**src/rtl/mips_pkg.sv**
```systemverilog
// Shared defaults, state encoding and entry layout for the MIPS instruction-fetch front end.
package mips_pkg;

   localparam int unsigned DEFAULT_ADDR_WIDTH = 32;
   localparam int unsigned DEFAULT_DATA_WIDTH = 32;
   localparam int unsigned DEFAULT_FIFO_DEPTH = 4;

   // Low address bits cleared to force word alignment of fetch addresses.
   localparam logic [1:0] INSTR_ALIGN_MASK = 2'b11;

   typedef enum logic [1:0] {
      FETCH   = 2'd0,
      STALL   = 2'd1,
      DISCARD = 2'd2
   } fetch_state_t;

   typedef struct packed {
      logic [DEFAULT_DATA_WIDTH-1:0] instr;
      logic [DEFAULT_ADDR_WIDTH-1:0] pc;
   } fetch_entry_t;

endpackage

```
**src/rtl/mips_fetch_fifo.sv**
```systemverilog
// Prefetch FIFO: power-of-two circular buffer with push/pop/flush and occupancy count.
// Flush has priority over push and pop; the storage array itself is not reset.
module mips_fetch_fifo
   import mips_pkg::*;
#(
   parameter int unsigned DEPTH = DEFAULT_FIFO_DEPTH,
   parameter int unsigned WIDTH = $bits(fetch_entry_t),
   localparam int unsigned PTR_W = $clog2(DEPTH),
   localparam int unsigned CNT_W = PTR_W + 1
) (
   input  logic             clk,
   input  logic             rst,
   input  logic             push_i,
   input  logic [WIDTH-1:0] push_data_i,
   input  logic             pop_i,
   input  logic             flush_i,
   output logic [WIDTH-1:0] head_o,
   output logic             valid_o,
   output logic [CNT_W-1:0] count_o
);

   logic [WIDTH-1:0] mem_q [DEPTH];
   logic [PTR_W-1:0] wr_ptr_q, wr_ptr_d;
   logic [PTR_W-1:0] rd_ptr_q, rd_ptr_d;
   logic [CNT_W-1:0] count_q, count_d;
   logic             do_push;
   logic             do_pop;

   assign do_push = push_i && (count_q != CNT_W'(DEPTH));
   assign do_pop  = pop_i && (count_q != '0);

   always_comb begin
      wr_ptr_d = wr_ptr_q;
      rd_ptr_d = rd_ptr_q;
      count_d  = count_q;
      if (flush_i) begin
         wr_ptr_d = '0;
         rd_ptr_d = '0;
         count_d  = '0;
      end else begin
         if (do_push) wr_ptr_d = wr_ptr_q + PTR_W'(1);
         if (do_pop)  rd_ptr_d = rd_ptr_q + PTR_W'(1);
         if (do_push && !do_pop)      count_d = count_q + CNT_W'(1);
         else if (!do_push && do_pop) count_d = count_q - CNT_W'(1);
      end
   end

   always_ff @(posedge clk) begin
      if (rst) begin
         wr_ptr_q <= '0;
         rd_ptr_q <= '0;
         count_q  <= '0;
      end else begin
         wr_ptr_q <= wr_ptr_d;
         rd_ptr_q <= rd_ptr_d;
         count_q  <= count_d;
      end
   end

   always_ff @(posedge clk) begin
      if (do_push && !flush_i) mem_q[wr_ptr_q] <= push_data_i;
   end

   assign head_o  = mem_q[rd_ptr_q];
   assign valid_o = (count_q != '0);
   assign count_o = count_q;

endmodule

```
**src/rtl/mips_fetch_unit.sv**
```systemverilog
// MIPS instruction-fetch front end: req/ack imem port, prefetch FIFO, redirect with flush.
// Optional MIPS_FETCH_BYPASS_EN forwards an acked instruction to decode when the FIFO is empty.
//   state   | meaning
//   FETCH   | request at fetch_pc outstanding on the imem port
//   STALL   | FIFO full, no request until decode pops
//   DISCARD | stale request still in flight; its response is dropped
module mips_fetch_unit
   import mips_pkg::*;
#(
   parameter int unsigned           ADDR_WIDTH = DEFAULT_ADDR_WIDTH,
   parameter int unsigned           DATA_WIDTH = DEFAULT_DATA_WIDTH,
   parameter int unsigned           FIFO_DEPTH = DEFAULT_FIFO_DEPTH,
   parameter logic [ADDR_WIDTH-1:0] RESET_PC   = '0
) (
   input  logic                  clk,
   input  logic                  rst,
   output logic                  imem_req,
   output logic [ADDR_WIDTH-1:0] imem_addr,
   input  logic                  imem_ack,
   input  logic [DATA_WIDTH-1:0] imem_rdata,
   input  logic                  redirect_valid,
   input  logic [ADDR_WIDTH-1:0] redirect_pc,
   output logic                  out_valid,
   input  logic                  out_ready,
   output logic [DATA_WIDTH-1:0] out_instr,
   output logic [ADDR_WIDTH-1:0] out_pc,
   output logic [ADDR_WIDTH-1:0] out_pc_plus4
);

   localparam int unsigned CNT_W = $clog2(FIFO_DEPTH) + 1;
   localparam logic [ADDR_WIDTH-1:0] PC_STEP = ADDR_WIDTH'(4);

   typedef struct packed {
      logic [DATA_WIDTH-1:0] instr;
      logic [ADDR_WIDTH-1:0] pc;
   } entry_t;

   fetch_state_t          state_q;
   logic [ADDR_WIDTH-1:0] fetch_pc_q;
   logic [ADDR_WIDTH-1:0] disc_addr_q;
   logic [ADDR_WIDTH-1:0] redirect_tgt;

   logic                  req_act;
   logic                  fetch_ack;
   logic                  bypass;
   logic                  push;
   logic                  pop;
   logic                  fill_last;
   logic                  fifo_valid;
   logic [CNT_W-1:0]      fifo_count;
   entry_t                push_entry;
   entry_t                head_entry;
   entry_t                out_entry;

   assign req_act      = !rst && (state_q != STALL);
   assign imem_req     = req_act;
   assign imem_addr    = (state_q == DISCARD) ? disc_addr_q : fetch_pc_q;
   assign redirect_tgt = redirect_pc & ~ADDR_WIDTH'(INSTR_ALIGN_MASK);

   // Only a FETCH-state response without a competing redirect is ever kept.
   assign fetch_ack = req_act && imem_ack && (state_q == FETCH) && !redirect_valid;

`ifdef MIPS_FETCH_BYPASS_EN
   assign bypass = fetch_ack && (fifo_count == '0) && out_ready;
`else
   assign bypass = 1'b0;
`endif

   assign push       = fetch_ack && !bypass;
   assign pop        = !rst && fifo_valid && out_ready;
   assign fill_last  = push && !pop && (fifo_count == CNT_W'(FIFO_DEPTH - 1));

   assign push_entry = '{instr: imem_rdata, pc: fetch_pc_q};

   mips_fetch_fifo #(
      .DEPTH (FIFO_DEPTH),
      .WIDTH ($bits(entry_t))
   ) u_fifo (
      .clk         (clk),
      .rst         (rst),
      .push_i      (push),
      .push_data_i (push_entry),
      .pop_i       (pop),
      .flush_i     (redirect_valid),
      .head_o      (head_entry),
      .valid_o     (fifo_valid),
      .count_o     (fifo_count)
   );

   always_ff @(posedge clk) begin
      if (rst) begin
         state_q     <= FETCH;
         fetch_pc_q  <= RESET_PC;
         disc_addr_q <= RESET_PC;
      end else if (redirect_valid) begin
         fetch_pc_q <= redirect_tgt;
         case (state_q)
            FETCH: begin
               // An unacked request cannot be withdrawn; remember its address.
               if (!imem_ack) begin
                  disc_addr_q <= fetch_pc_q;
                  state_q     <= DISCARD;
               end
            end
            STALL:   state_q <= FETCH;
            DISCARD: state_q <= DISCARD;
            default: state_q <= FETCH;
         endcase
      end else begin
         case (state_q)
            FETCH: begin
               if (imem_ack) begin
                  fetch_pc_q <= fetch_pc_q + PC_STEP;
                  if (fill_last) state_q <= STALL;
               end
            end
            STALL: begin
               if (pop) state_q <= FETCH;
            end
            DISCARD: begin
               if (imem_ack) state_q <= FETCH;
            end
            default: state_q <= FETCH;
         endcase
      end
   end

   assign out_valid    = !rst && (fifo_valid || bypass);
   assign out_entry    = bypass ? push_entry : head_entry;
   assign out_instr    = out_valid ? out_entry.instr : '0;
   assign out_pc       = out_valid ? out_entry.pc : '0;
   assign out_pc_plus4 = out_valid ? (out_entry.pc + PC_STEP) : '0;

endmodule

```
**config.mk**
```make
export PLATFORM = asap7
export DESIGN_NAME = mips_fetch_unit
export DESIGN_NICKNAME = d
export VERILOG_FILES = /design/src/rtl/mips_pkg.sv /design/src/rtl/mips_fetch_fifo.sv /design/src/rtl/mips_fetch_unit.sv
export SDC_FILE = /design/constraint.sdc
export NUM_CORES = 1
export LEC_CHECK = 0
export ABC_AREA = 0
export BUFFER_PORTS_ARGS = -buffer_cell BUFx2_ASAP7_75t_R
export CORE_AREA = 1.2 1.2 32 32.2
export CORNER = TC
export CTS_CLUSTER_DIAMETER = 25
export DETAILED_ROUTE_END_ITERATION = 8
export DIE_AREA = 0 0 33.2 33.4
export SLEW_MARGIN = 20
export SYNTH_ARGS = -nofsm -noshare
export SYNTH_HDL_FRONTEND = slang
export SYNTH_SLANG_ARGS = --single-unit
```
**constraint.sdc**
```tcl
# times in ps, capacitances in fF
create_clock -name clk -period 660 [get_ports clk]
set_input_delay 198 -clock clk [delete_from_list [all_inputs] [get_ports clk]]
set_output_delay 198 -clock clk [all_outputs]
set_load 3 [all_outputs]
```
# Yosys cells after proc, flatten, opt, wreduce, memory -nomap -nowiden
# Memory sizes are Yosys's and may differ from the RTL's. A register that Yosys moved wholly into a read port is not among the register bits.
# Cells that the tools add are included.
[word_totals]
output_inout_bits = 130
regBits = 73
mem_bits_rw = 256
mem_count = 1
[op_classes]
n_mux = 21
bitwise = 1
eq_ne = 10
addsub = 6
reduce_logical = 28
[mem_list]
columns = ["memory", "words", "word_bits", "rd", "rd_ports_with_merged_regs", "wr", "line_no", "rtl"]
rows = [
  ["u_fifo.mem_q", 4, 64, 1, 1, 1, "mips_fetch_fifo.sv:22", "logic [WIDTH-1:0] mem_q [DEPTH];"],
]
[ops]
columns = ["operator", "n"]
rows = [
  ["two-way mux 32 bit", 7],
  ["adder 32 x 3 -> 32 bit, second input constant", 2],
  ["!= test 3 bit, second input constant", 6],
  ["two-way mux 2 bit", 8],
  ["logical AND 1 bit", 13],
  ["two-way mux 3 bit", 2],
  ["one-hot mux 2 bit (3 select lines)", 1],
  ["nonzero test 2 bit", 3],
  ["zero test 1 bit", 5],
  ["AND reduction 5 bit", 1],
  ["adder 2 x 1 -> 2 bit, second input constant", 2],
  ["one-hot mux 2 bit (2 select lines)", 1],
  ["AND reduction 2 bit", 2],
  ["adder 3 x 1 -> 3 bit, second input constant", 1],
  ["== test 3 x 2 -> 1 bit, second input constant", 1],
  ["AND reduction 3 bit", 1],
  ["nonzero test 3 bit", 1],
  ["subtractor 3 x 1 -> 3 bit, second input constant", 1],
  ["== test 2 x 1 -> 1 bit, second input constant", 1],
  ["== test 2 bit, second input constant", 1],
  ["zero test 2 bit", 1],
  ["two-way mux 1 bit", 2],
  ["!= test 2 x 1 -> 1 bit, second input constant", 1],
  ["OR reduction 2 bit", 1],
  ["inverter 1 bit", 1],
]

# Depth between registers and ports, before layout
# Gate-level depths: netlist of run 1.
[logic_depth]
word_depth = 11
mapped_depth = 11
ltp_nobuf = 7

# Modules after synthesis
# From an unflattened synthesis of run 1, not the netlist that was laid out.
[unflattened]
cells_unflattened = 2204
area_unflattened_um2 = 258.780
[modules_own_cells]
columns = ["module", "cells_per_inst", "n_inst", "area_per_inst_um2"]
rows = [
  ["mips_fetch_fifo", 1526, 1, 183.139],
  ["mips_fetch_unit", 678, 1, 75.641],
]

# Worst setup path before layout of run 1
# No wires, ideal clock.
[synth_path]
path_type = "input port to output port"
from = "in rst"
to = "out out_pc_plus4[22]"
arrival_ps = 383.5
cell_stages = 7
required_ps = 462.0
n_path_buf = 1
setup_slack_ps = 78.5
path_cell_list = "BUFx2 -> INVx1 -> OA21x2 -> INVx1 -> NOR2x1 -> AND3x1 -> AO21x1"
[synth_via]
elab_chain_len = 3
[synth_rtl]
columns = ["item", "line_no", "rtl"]
rows = [
  ["start, declared", "mips_fetch_unit.sv:16", "input logic rst,"],
  ["zero test 1 bit", "mips_fetch_unit.sv:128", "assign out_valid = !rst && (fifo_valid || bypass);"],
  ["logical AND 1 bit", "mips_fetch_unit.sv:128", ""],
  ["two-way mux 32 bit", "mips_fetch_unit.sv:132", "assign out_pc_plus4 = out_valid ? (out_entry.pc + PC_STEP) : '0;"],
  ["end, declared", "mips_fetch_unit.sv:27", "output logic [ADDR_WIDTH-1:0] out_pc_plus4"],
]
# Every way passes these cells.

==> results.json, run 1 <==
{
  "maxCapViolations": 0,
  "tightest_slew_ps": 213.4,
  "finalWeightedCongestion": 0.5383,
  "cts.sink_count": 319,
  "drive_gt1_share_pct": 42.66,
  "p_per_area_nw_per_um2": 5445,
  "hold_viol": 0,
  "violations": "negative setup slack",
  "cts_buffer_depth": 3,
  "dieArea_um2": 1109,
  "initial_core_util_pct": 24.84,
  "worst-setup-path-type": "flip-flop to primary output",
  "dp_cells": 2265,
  "ant_nets": 0,
  "grt_pass1_wl_um": 8767,
  "placement.io_buffers": 190,
  "ys_types": 34,
  "fmax_mhz": 1482,
  "finalCritPeriodShare_pct": 102.2,
  "worstSetupStartpointType": "flip-flop",
  "slew_viol_final": 0,
  "nNetsFinal": 2120,
  "clock_latency_ps": 95,
  "ir_drop_v": 0.001932,
  "final_cell_count_no_fill": 2351,
  "ys_seq_area_share_pct": 39.60,
  "yosysWarningCount": 1,
  "drcViolationCount": 0,
  "synthArstFlopShare_pct": 0,
  "rsz0062_at_grt": "true",
  "hold_buffers": 0,
  "htreeDepth": 1,
  "final_cell_area_um2": 270.9,
  "whs_ps": 53.66,
  "areaGrowthSynthToFinish_pct": 15.33,
  "syn_area_um2": 234.9,
  "syn_avg_cell_area_um2": 0.1242,
  "dpl_cell_area_um2": 250.8,
  "arrival_ps": 477,
  "slowest_delay_ps": 80,
  "skew_ps": 10.21,
  "p_leak_nw": 282.0,
  "grt_overflow": 0,
  "syn_inst": 1891,
  "place_hpwl_um": 4072,
  "ioPinCount": 199,
  "antenna_cells": 0,
  "vias": 16990,
  "nFillCells": 4077,
  "slowest_stage": "DFFHQNx3",
  "core_um2": 945.7,
  "grt_pass1_vias": 15500,
  "detail_route.wirelength_um": 5915,
  "cp.required_ps": 462,
  "cts_buffers": 20,
  "root_buffer": "BUFx8",
  "wl_per_cell_um": 2.516,
  "setup_viol": 18,
  "critPathMaxFanout": 7,
  "viasPerCell": 7.227,
  "crit_chain": "BUFx6f > BUFx12f > OR2x2 > OAI21x1 > AO21x2 > AND5x2 > BUFx6f > BUFx6f > AND4x1 > OA211x2 > BUFx6f",
  "finalCriticalPeriod_ps": 674.5,
  "grt_start_max_net_pins": 96,
  "min_path_type": "flip-flop to flip-flop",
  "grt_use_total_pct": 6.147,
  "clkTransAtPathRegs_ps": 17,
  "first_pass_iters": 5,
  "drt_iter0_drc": 378,
  "ys_seq_elements": 319,
  "cts_tree": "built",
  "setup_ws_ps": -14.55,
  "die_w_um": 33.20,
  "crit_path_frequent_cell": "BUFx6f",
  "crit_path_end_kind": "primary output",
  "post-route-util_pct": 28.65,
  "die_y_um": 33.40,
  "place_ws_ps": 27.66,
  "num_rows": 114,
  "slew_headroom_pct": 33.32,
  "run_status": "complete, but fails checks",
  "synth_flop_cell": "DFFHQNx1"
}
-- metrics by stage --
step	total power [mW]	TNS [ps]
final	1.475	-157.1
after global routing	1.515	-476.1
after CTS	1.480	-266.7
after detailed placement	1.001	0
after global placement	0.9969	0
after floorplan	0.9546	0
-- per-layer routing --
metal | share of wire, % | up-vias | global-route usage, % | wire length, um
M5 | 2.2 | 0 | 0.8912 | 133
M7 | 0 | - | 0 | 0
M1 | - | 6603 | - | -
M2 | 43 | 9347 | 15.49 | 2572
M6 | 0 | 0 | 0 | 0
M3 | 46 | 910 | 11.98 | 2703
M4 | 8.6 | 131 | 1.500 | 507
-- critical path, delay by kind of cell, from the launching register on --
| kind | cells | cell delay, ps |
|---|---|---|
| compound gates | 3 | 67 |
| buf+inv | 5 | 111 |
| flops | 1 | 80 |
| simple gates | 3 | 113 |
-- cells in the final DEF, fill, tap and decap left out, drive strengths merged, types with 22 or more instances in the layout --
cell type    n
DFFHQN     319
BUF        318
NAND2      283
OA21       170
AO21       160
INV        159
OA211      151
AND2       136
NOR2        86
AND3        65
AOI21       40
OR2         35
OAI21       26
XNOR2       23
OR3         22
-- flip-flops by register name, indices dropped and copies added (netlist names), named ones only --
name and count:
u_fifo.wr_ptr_q 2, u_fifo.rd_ptr_q 2, fetch_pc_q 30, u_fifo.mem_q 248, disc_addr_q 30, state_q 2, u_fifo.count_o 3
-- final timing paths --
kind / from / slack [ps] / endpoint / cells after the start
worst min-delay path: u_fifo.mem_q[2][30]$_DFFE_PP_ / 54 / u_fifo.mem_q[2][30]$_DFFE_PP_ / 1
worst max register to register: state_q[0]$_SDFFE_PP0P_ / 219 / u_fifo.mem_q[0][32]$_DFFE_PP_ / 8
worst min register to register: u_fifo.mem_q[2][30]$_DFFE_PP_ / 54 / u_fifo.mem_q[2][30]$_DFFE_PP_ / 1
worst max-delay path: flip-flop / -15 / out_pc_plus4[16] / 11
-- power by group --
part,internal (mW),switching [mW]
sequential,0.658,0.0492
combinational,0.166,0.128
clock,0.255,0.219
-- what timing repair did --
action	CTS	global route
setup buffers	27	10
pin swaps	39	20
resized for setup	98	19
cloned	9	3
endpoints found under the setup margin	45	38
-- kinds of logic after synthesis --
kind of cell / synth area share [%]
flip-flops: 39.60
buffers and inverters: 7.814
XOR/XNOR: 1.936
other: 0.01862
AND/OR/NAND/NOR: 24.93
AO/OA/AOI/OAI: 25.70
-- final cells by class --
cell class,instances,area [um2],area share (%)
clock buffer,32,7.917,2.922
clock inverter,4,1.239,0.4574
inverter,158,6.984,2.578
multi-input combinational,1260,125.4,46.28
sequential,319,93.06,34.35
tap,286,8.340,3.078
tie,6,0.2624,0.09687
timing repair buffer,286,27.75,10.24
-- synth_stat cells (4+ instances only) --
library cell  number  area share, %
OR5x1              6           0.30
AO22x1             9           0.50
NOR2x1            86            3.2
DFFHQNx1         319             40
BUFx2            139            4.3
OA22x2             4           0.25
OR2x2             35            1.3
OA211x2          151            7.5
OA21x2           170            7.4
XNOR2x1            4           0.30
AO32x1             8           0.40
AND3x1            65            2.4
OA222x2            4           0.30
OAI21x1           26            1.3
AO21x1           160            6.0
INVx1            158            2.9
XNOR2x2           19            1.3
NAND2x1          283             11
OR3x1             22           0.82
XOR2x2             5           0.34
BUFx3             12           0.45
OR4x1              7           0.30
AOI21x1           40            2.0
AND2x2           136            5.1
AND4x1            10           0.43
Note: power is estimated with default switching activity, not from simulation.
==> inputs of run 2 (changes only) <==
BUFFER_PORTS_ARGS = -buffer_cell BUFx3_ASAP7_75t_R   (was -buffer_cell BUFx2_ASAP7_75t_R)
CTS_BUF_LIST = BUFx8_ASAP7_75t_R   (was not set)
==> run 2 against run 1 <==
Compared with the run above:
- the run still ends with negative setup slack unresolved
- hold slack worse by 0.52 ps
- critical endpoint is now out_pc_plus4[26]
- clock skew down 2.5 ps
- register-to-register slack worse by 43 ps
- via count about the same
- sequential power about the same
- utilization down 0.14 points
==> results.json, run 2 (synthesis results as in run 1) <==
{
  "critPathMaxFanout": 44,
  "slew_viol_final": 0,
  "root_buffer": "BUFx8",
  "htreeDepth": 2,
  "p_switching_mw": 0.3953,
  "endpoint": "out_pc_plus4[26]",
  "fmax_mhz": 1486,
  "grt_pass1_vias": 15700,
  "place_hpwl_um": 4001,
  "p_per_area_nw_per_um2": 5469,
  "areaGrowthSynthToFinish_pct": 14.75,
  "crit_chain": "BUFx3 > BUFx16f > OA211x2 > OA222x2 > AND5x1 > AND3x4 > NAND2x2 > OA211x2 > BUFx6f",
  "power_frac_comb_pct": 19.9,
  "reg2regPathDepth": 9,
  "top_regs": "u_fifo.mem_q x248, disc_addr_q x30, fetch_pc_q x30",
  "clkTransAtPathRegs_ps": 15,
  "worst-setup-path-type": "flip-flop to primary output",
  "tns_ps": -112.6,
  "drcViolationCount": 0,
  "final_cell_area_um2": 269.6,
  "antenna_cells": 0,
  "run_status": "complete, but fails checks",
  "switching_share_pct": 26.81,
  "grt_start_max_net_pins": 98,
  "cts_buffer_depth": 3,
  "rsz0062_at_grt": "true",
  "setup_viol": 21,
  "vias": 16990,
  "min_path_type": "flip-flop to flip-flop",
  "finalCriticalPeriod_ps": 672.8,
  "finalWeightedCongestion": 0.5312,
  "grt_overflow": 0,
  "arrival_ps": 475,
  "core_um2": 945.7,
  "hold_viol": 0,
  "num_rows": 114,
  "tightest_slew_ps": 231.4,
  "slowest_delay_ps": 84,
  "grt_use_total_pct": 6.326,
  "mostFrequentLayoutCell": "DFFHQNx1",
  "detail_route.wirelength_um": 5971,
  "drt_iter0_drc": 388,
  "setup_ws_ps": -12.78,
  "nNetsFinal": 2113,
  "grt_pass1_wl_um": 8945,
  "p_int_mw": 1.079,
  "first_pass_iters": 4,
  "crit_path_frequent_cell": "OA211x2",
  "largest_reg_flops": 248,
  "most-common-layout-cells": "DFFHQNx1 (317), NAND2x1 (271), BUFx3 (221), INVx1 (170), OA21x2 (170)",
  "cts.sink_count": 319,
  "r2r-end": "u_fifo.mem_q[1][60]$_DFFE_PP_",
  "critPathTopFamily": "compound AO/OA/AOI/OAI gates",
  "crit_path_end_kind": "primary output",
  "die_y_um": 33.40,
  "ir_drop_v": 0.001655,
  "initial_core_util_pct": 24.84,
  "p_leak_nw": 277.7,
  "cts_tree": "built",
  "skew_ps": 7.718,
  "cp.buffers_inverters": 3,
  "cts_buffers": 42,
  "place_ws_ps": 35.32,
  "drive_gt1_share_pct": 42.23,
  "worstSetupStartpointType": "flip-flop",
  "wl_per_cell_um": 2.532,
  "cp_num_cells": 9,
  "clock_latency_ps": 89,
  "viasPerCell": 7.205,
  "dieArea_um2": 1109,
  "finalCritPeriodShare_pct": 101.9,
  "rr_startpoint": "state_q[0]$_SDFFE_PP0P_",
  "ant_nets": 0,
  "rrSetupSlack_ps": 177,
  "slowest_stage": "DFFHQNx3",
  "hold_depth": 1,
  "seq_power_share_pct": 48.2,
  "nFillCells": 4122,
  "die_w_um": 33.20,
  "top_register": "u_fifo.mem_q",
  "cp.required_ps": 462,
  "dpl_cell_area_um2": 252.6,
  "violations": "negative setup slack",
  "placement.io_buffers": 190,
  "slew_headroom_pct": 27.69,
  "clkPwrFrac_pct": 31.9,
  "ioPinCount": 199,
  "maxCapViolations": 0
}
[run 2: metrics by stage]
| step | hold WS [ps] | cells | power (mW) | utilization (%) |
|---|---|---|---|---|
| after floorplan | 50.74 | 1896 | 0.9546 | - |
| after global placement | 52.09 | 2253 | 1.002 | 26.71 |
| after detailed placement | 53.69 | 2253 | 1.006 | 26.71 |
| after CTS | 53.84 | 2356 | 1.478 | 28.39 |
| after global routing | 55.05 | 2358 | 1.519 | 28.50 |
| final | 53.14 | 2358 | 1.474 | 28.50 |
[run 2: layout make-up]
| class | instances | area (um2) | share of cell area [%] |
|---|---|---|---|
| multi-input combinational | 1260 | 125.2 | 46.45 |
| sequential | 319 | 93.06 | 34.53 |
| timing repair buffer | 257 | 25.79 | 9.568 |
| tap | 286 | 8.340 | 3.094 |
| clock buffer | 47 | 8.223 | 3.051 |
| inverter | 158 | 6.969 | 2.585 |
| clock inverter | 25 | 1.706 | 0.6328 |
| tie | 6 | 0.2624 | 0.09736 |
[run 2: power by group through the flow]
stage / combinational (mW) / sequential, mW / clock (mW)
after global routing: 0.307 / 0.713 / 0.498
final: 0.293 / 0.710 / 0.471
after detailed placement: 0.280 / 0.726 / 0
after CTS: 0.292 / 0.709 / 0.477
after floorplan: 0.236 / 0.719 / 0
after global placement: 0.277 / 0.725 / 0
[run 2: worst min path at each step]
stage                                  start                            end  slack [ps]
3_5_place_dp   u_fifo.mem_q[2][30]$_DFFE_PP_  u_fifo.mem_q[2][30]$_DFFE_PP_          54
3_3_place_gp   u_fifo.mem_q[2][30]$_DFFE_PP_  u_fifo.mem_q[2][30]$_DFFE_PP_          52
6_report       u_fifo.mem_q[2][30]$_DFFE_PP_  u_fifo.mem_q[2][30]$_DFFE_PP_          53
4_1_cts        u_fifo.mem_q[2][30]$_DFFE_PP_  u_fifo.mem_q[2][30]$_DFFE_PP_          54
5_1_grt        u_fifo.mem_q[2][30]$_DFFE_PP_  u_fifo.mem_q[2][30]$_DFFE_PP_          55
2_1_floorplan  u_fifo.mem_q[2][30]$_DFFE_PP_  u_fifo.mem_q[2][30]$_DFFE_PP_          51
[run 2: what timing repair did]
item	in CTS	in global routing
cloned	8	0
setup buffers	23	2
resized for setup	48	18
endpoints found under the setup margin	21	45
pin swaps	30	30
hold buffers	0	0
[run 2: routing by layer]
layer	global-route usage (%)	vias up	routed length [um]
M1	-	6603	-
M2	15.39	9294	2545
M3	12.26	939	2712
M4	1.932	151	565
M5	1.238	2	148
M6	0	0	0
M7	0	-	0
==> inputs of run 3 (changes only) <==
PLACE_DENSITY = 0.53   (was not set)
==> run 3 against run 2 <==
Compared with the run above:
- the flow still finishes with violations (negative setup slack)
- total power increased by 1.8%
- clock power increased by 7.2%
- global-route usage increased by 0.054 points
- critical path depth increased by 1
- non-clock buffer count decreased by 5
- flip-flop and latch count unchanged
- clock-buffer cell count increased by 6
- worst setup slack improved by 2.9 ps
- first-iteration DRC count increased by 4.4%
- combinational power decreased by 2%
==> results.json, run 3 (synthesis results as in run 1) <==
{
  "cts.sink_count": 319,
  "dpl_cell_area_um2": 253.3,
  "clkTransAtPathRegs_ps": 15,
  "vias": 16980,
  "maxCapViolations": 0,
  "arrival_ps": 472,
  "critPathMaxFanout": 15,
  "root_buffer": "BUFx8",
  "detail_route.wirelength_um": 6086,
  "min_from": "u_fifo.mem_q[2][30]$_DFFE_PP_",
  "grt_overflow": 0,
  "worst-setup-path-type": "flip-flop to primary output",
  "nNetsFinal": 2110,
  "worstSetupStartpointType": "flip-flop",
  "grt_use_total_pct": 6.380,
  "reg2regPathDepth": 9,
  "clock_latency_ps": 87,
  "viasPerCell": 7.190,
  "post-route-util_pct": 28.50,
  "seqCellArea_um2": 93.06,
  "cts_buffers": 44,
  "initial_core_util_pct": 24.84,
  "rr_startpoint": "state_q[0]$_SDFFE_PP0P_",
  "htreeDepth": 2,
  "fmax_mhz": 1493,
  "r2r-end": "u_fifo.mem_q[2][29]$_DFFE_PP_",
  "worstHoldEndpoint": "u_fifo.mem_q[2][30]$_DFFE_PP_",
  "rrSetupSlack_ps": 243,
  "cp.required_ps": 462,
  "ir_drop_v": 0.001536,
  "ioPinCount": 199,
  "die_y_um": 33.40,
  "p_leak_nw": 279.4,
  "power_mw": 1.500,
  "slew_viol_final": 0,
  "first_pass_iters": 4,
  "cts_tree": "built",
  "core_um2": 945.7,
  "hold_buffers": 0,
  "hold_depth": 1,
  "antenna_cells": 0,
  "top_regs": "u_fifo.mem_q x248, disc_addr_q x30, fetch_pc_q x30",
  "p_per_area_nw_per_um2": 5564,
  "placement.io_buffers": 190,
  "drt_iter0_drc": 405,
  "grt_pass1_wl_um": 8978,
  "grt_pass1_vias": 15370,
  "grt_start_max_net_pins": 105,
  "run_status": "complete, but fails checks",
  "wl_per_cell_um": 2.577,
  "slew_headroom_pct": 33.75,
  "ant_nets": 0,
  "setup_viol": 9,
  "nFillCells": 4254,
  "tightest_slew_ps": 212.0,
  "place_ws_ps": 35.13,
  "most-common-layout-cells": "DFFHQNx1 (317), NAND2x1 (282), BUFx3 (217), INVx1 (176), OA21x2 (170)",
  "final_cell_area_um2": 269.6,
  "min_path_type": "flip-flop to flip-flop",
  "crit_path_end_kind": "primary output",
  "finalCriticalPeriod_ps": 669.9,
  "violations": "negative setup slack",
  "die_w_um": 33.20,
  "top_register": "u_fifo.mem_q",
  "setup_ws_ps": -9.863,
  "finalWeightedCongestion": 0.5335,
  "rsz0062_at_grt": "true",
  "skew_ps": 7.230,
  "hold_viol": 0,
  "dieArea_um2": 1109,
  "finalCritPeriodShare_pct": 101.5,
  "num_rows": 114,
  "mostFrequentLayoutCell": "DFFHQNx1",
  "place_hpwl_um": 4025,
  "drcViolationCount": 0,
  "largest_reg_flops": 248,
  "drive_gt1_share_pct": 41.18,
  "areaGrowthSynthToFinish_pct": 14.76,
  "cts_buffer_depth": 3,
  "multi_input_area_um2": 124.4
}
## run 3: cell types whose count changed in the layout (fill, tap and decap cells not counted), moves of 4 or more
cell and delta:
AO21x1 +4, AO21x2 -4, BUFx3 -4, BUFx8 +6, INVx1 +6, NAND2x1 +11, NAND2x2 -11
## run 3: how the worst max path moves through the flow
stage | startpoint | endpoint | slack [ps] | cells after the start
finish | flip-flop | out_pc_plus4[26] | -10 | 10
floorplan | rst | out_pc_plus4[22] | 79 | 7
global route | flip-flop | out_pc_plus4[31] | -31 | 10
detailed placement | flip-flop | out_pc_plus4[26] | 35 | 10
global placement | flip-flop | out_pc_plus4[26] | 37 | 10
CTS | flip-flop | out_pc_plus4[31] | -17 | 10
## run 3: critical path: stages, from the launching register on
cell	delay [ps]
DFFHQNx3	79
BUFx12f	30
BUFx6f	27
NAND2x1	12
OA211x2	31
OA222x2	38
AND5x1	48
AND3x4	35
NAND2x1	14
OA211x2	37
BUFx3	24
## run 3: power breakdown
part           leakage (nW)  internal, mW  switching (mW)
Clock                  13.9         0.280           0.225
Sequential             70.8         0.661          0.0483
Combinational           195         0.162           0.124
Total                   279          1.10           0.397
## run 3: what timing repair did
item | 4_1_cts | 5_1_grt
pin swaps | 7 | 0
endpoints found under the setup margin | 44 | 35
gates cloned | 1 | 6
setup buffers | 12 | 1
gates resized for setup | 36 | 13
## run 3: layout make-up
type | count | area share (%)
multi-input cells | 1260 | 46.13
repair buffers | 252 | 9.573
clock inverters | 28 | 0.5625
flip-flops and latches | 319 | 34.52
inverters | 158 | 2.580
tie cells | 6 | 0.09735
clock buffers | 53 | 3.440
well taps | 286 | 3.094
## run 3: stage by stage
step | hold slack, ps | TNS [ps] | cells
finish | 53.03 | -48.11 | 2362
floorplan | 50.74 | 0 | 1896
CTS | 53.69 | -126.4 | 2354
global placement | 52.27 | 0 | 2260
detailed placement | 53.56 | 0 | 2260
global route | 56.47 | -397.8 | 2362
## run 3: layer usage
metal  up-vias  track usage (%)  wire length (um)
M4         139            2.096               542
M7           -                0                 0
M6           0                0                 1
M1        6605                -                 -
M2        9377            16.26              2739
M5           2            1.235               152
M3         859            11.65              2650
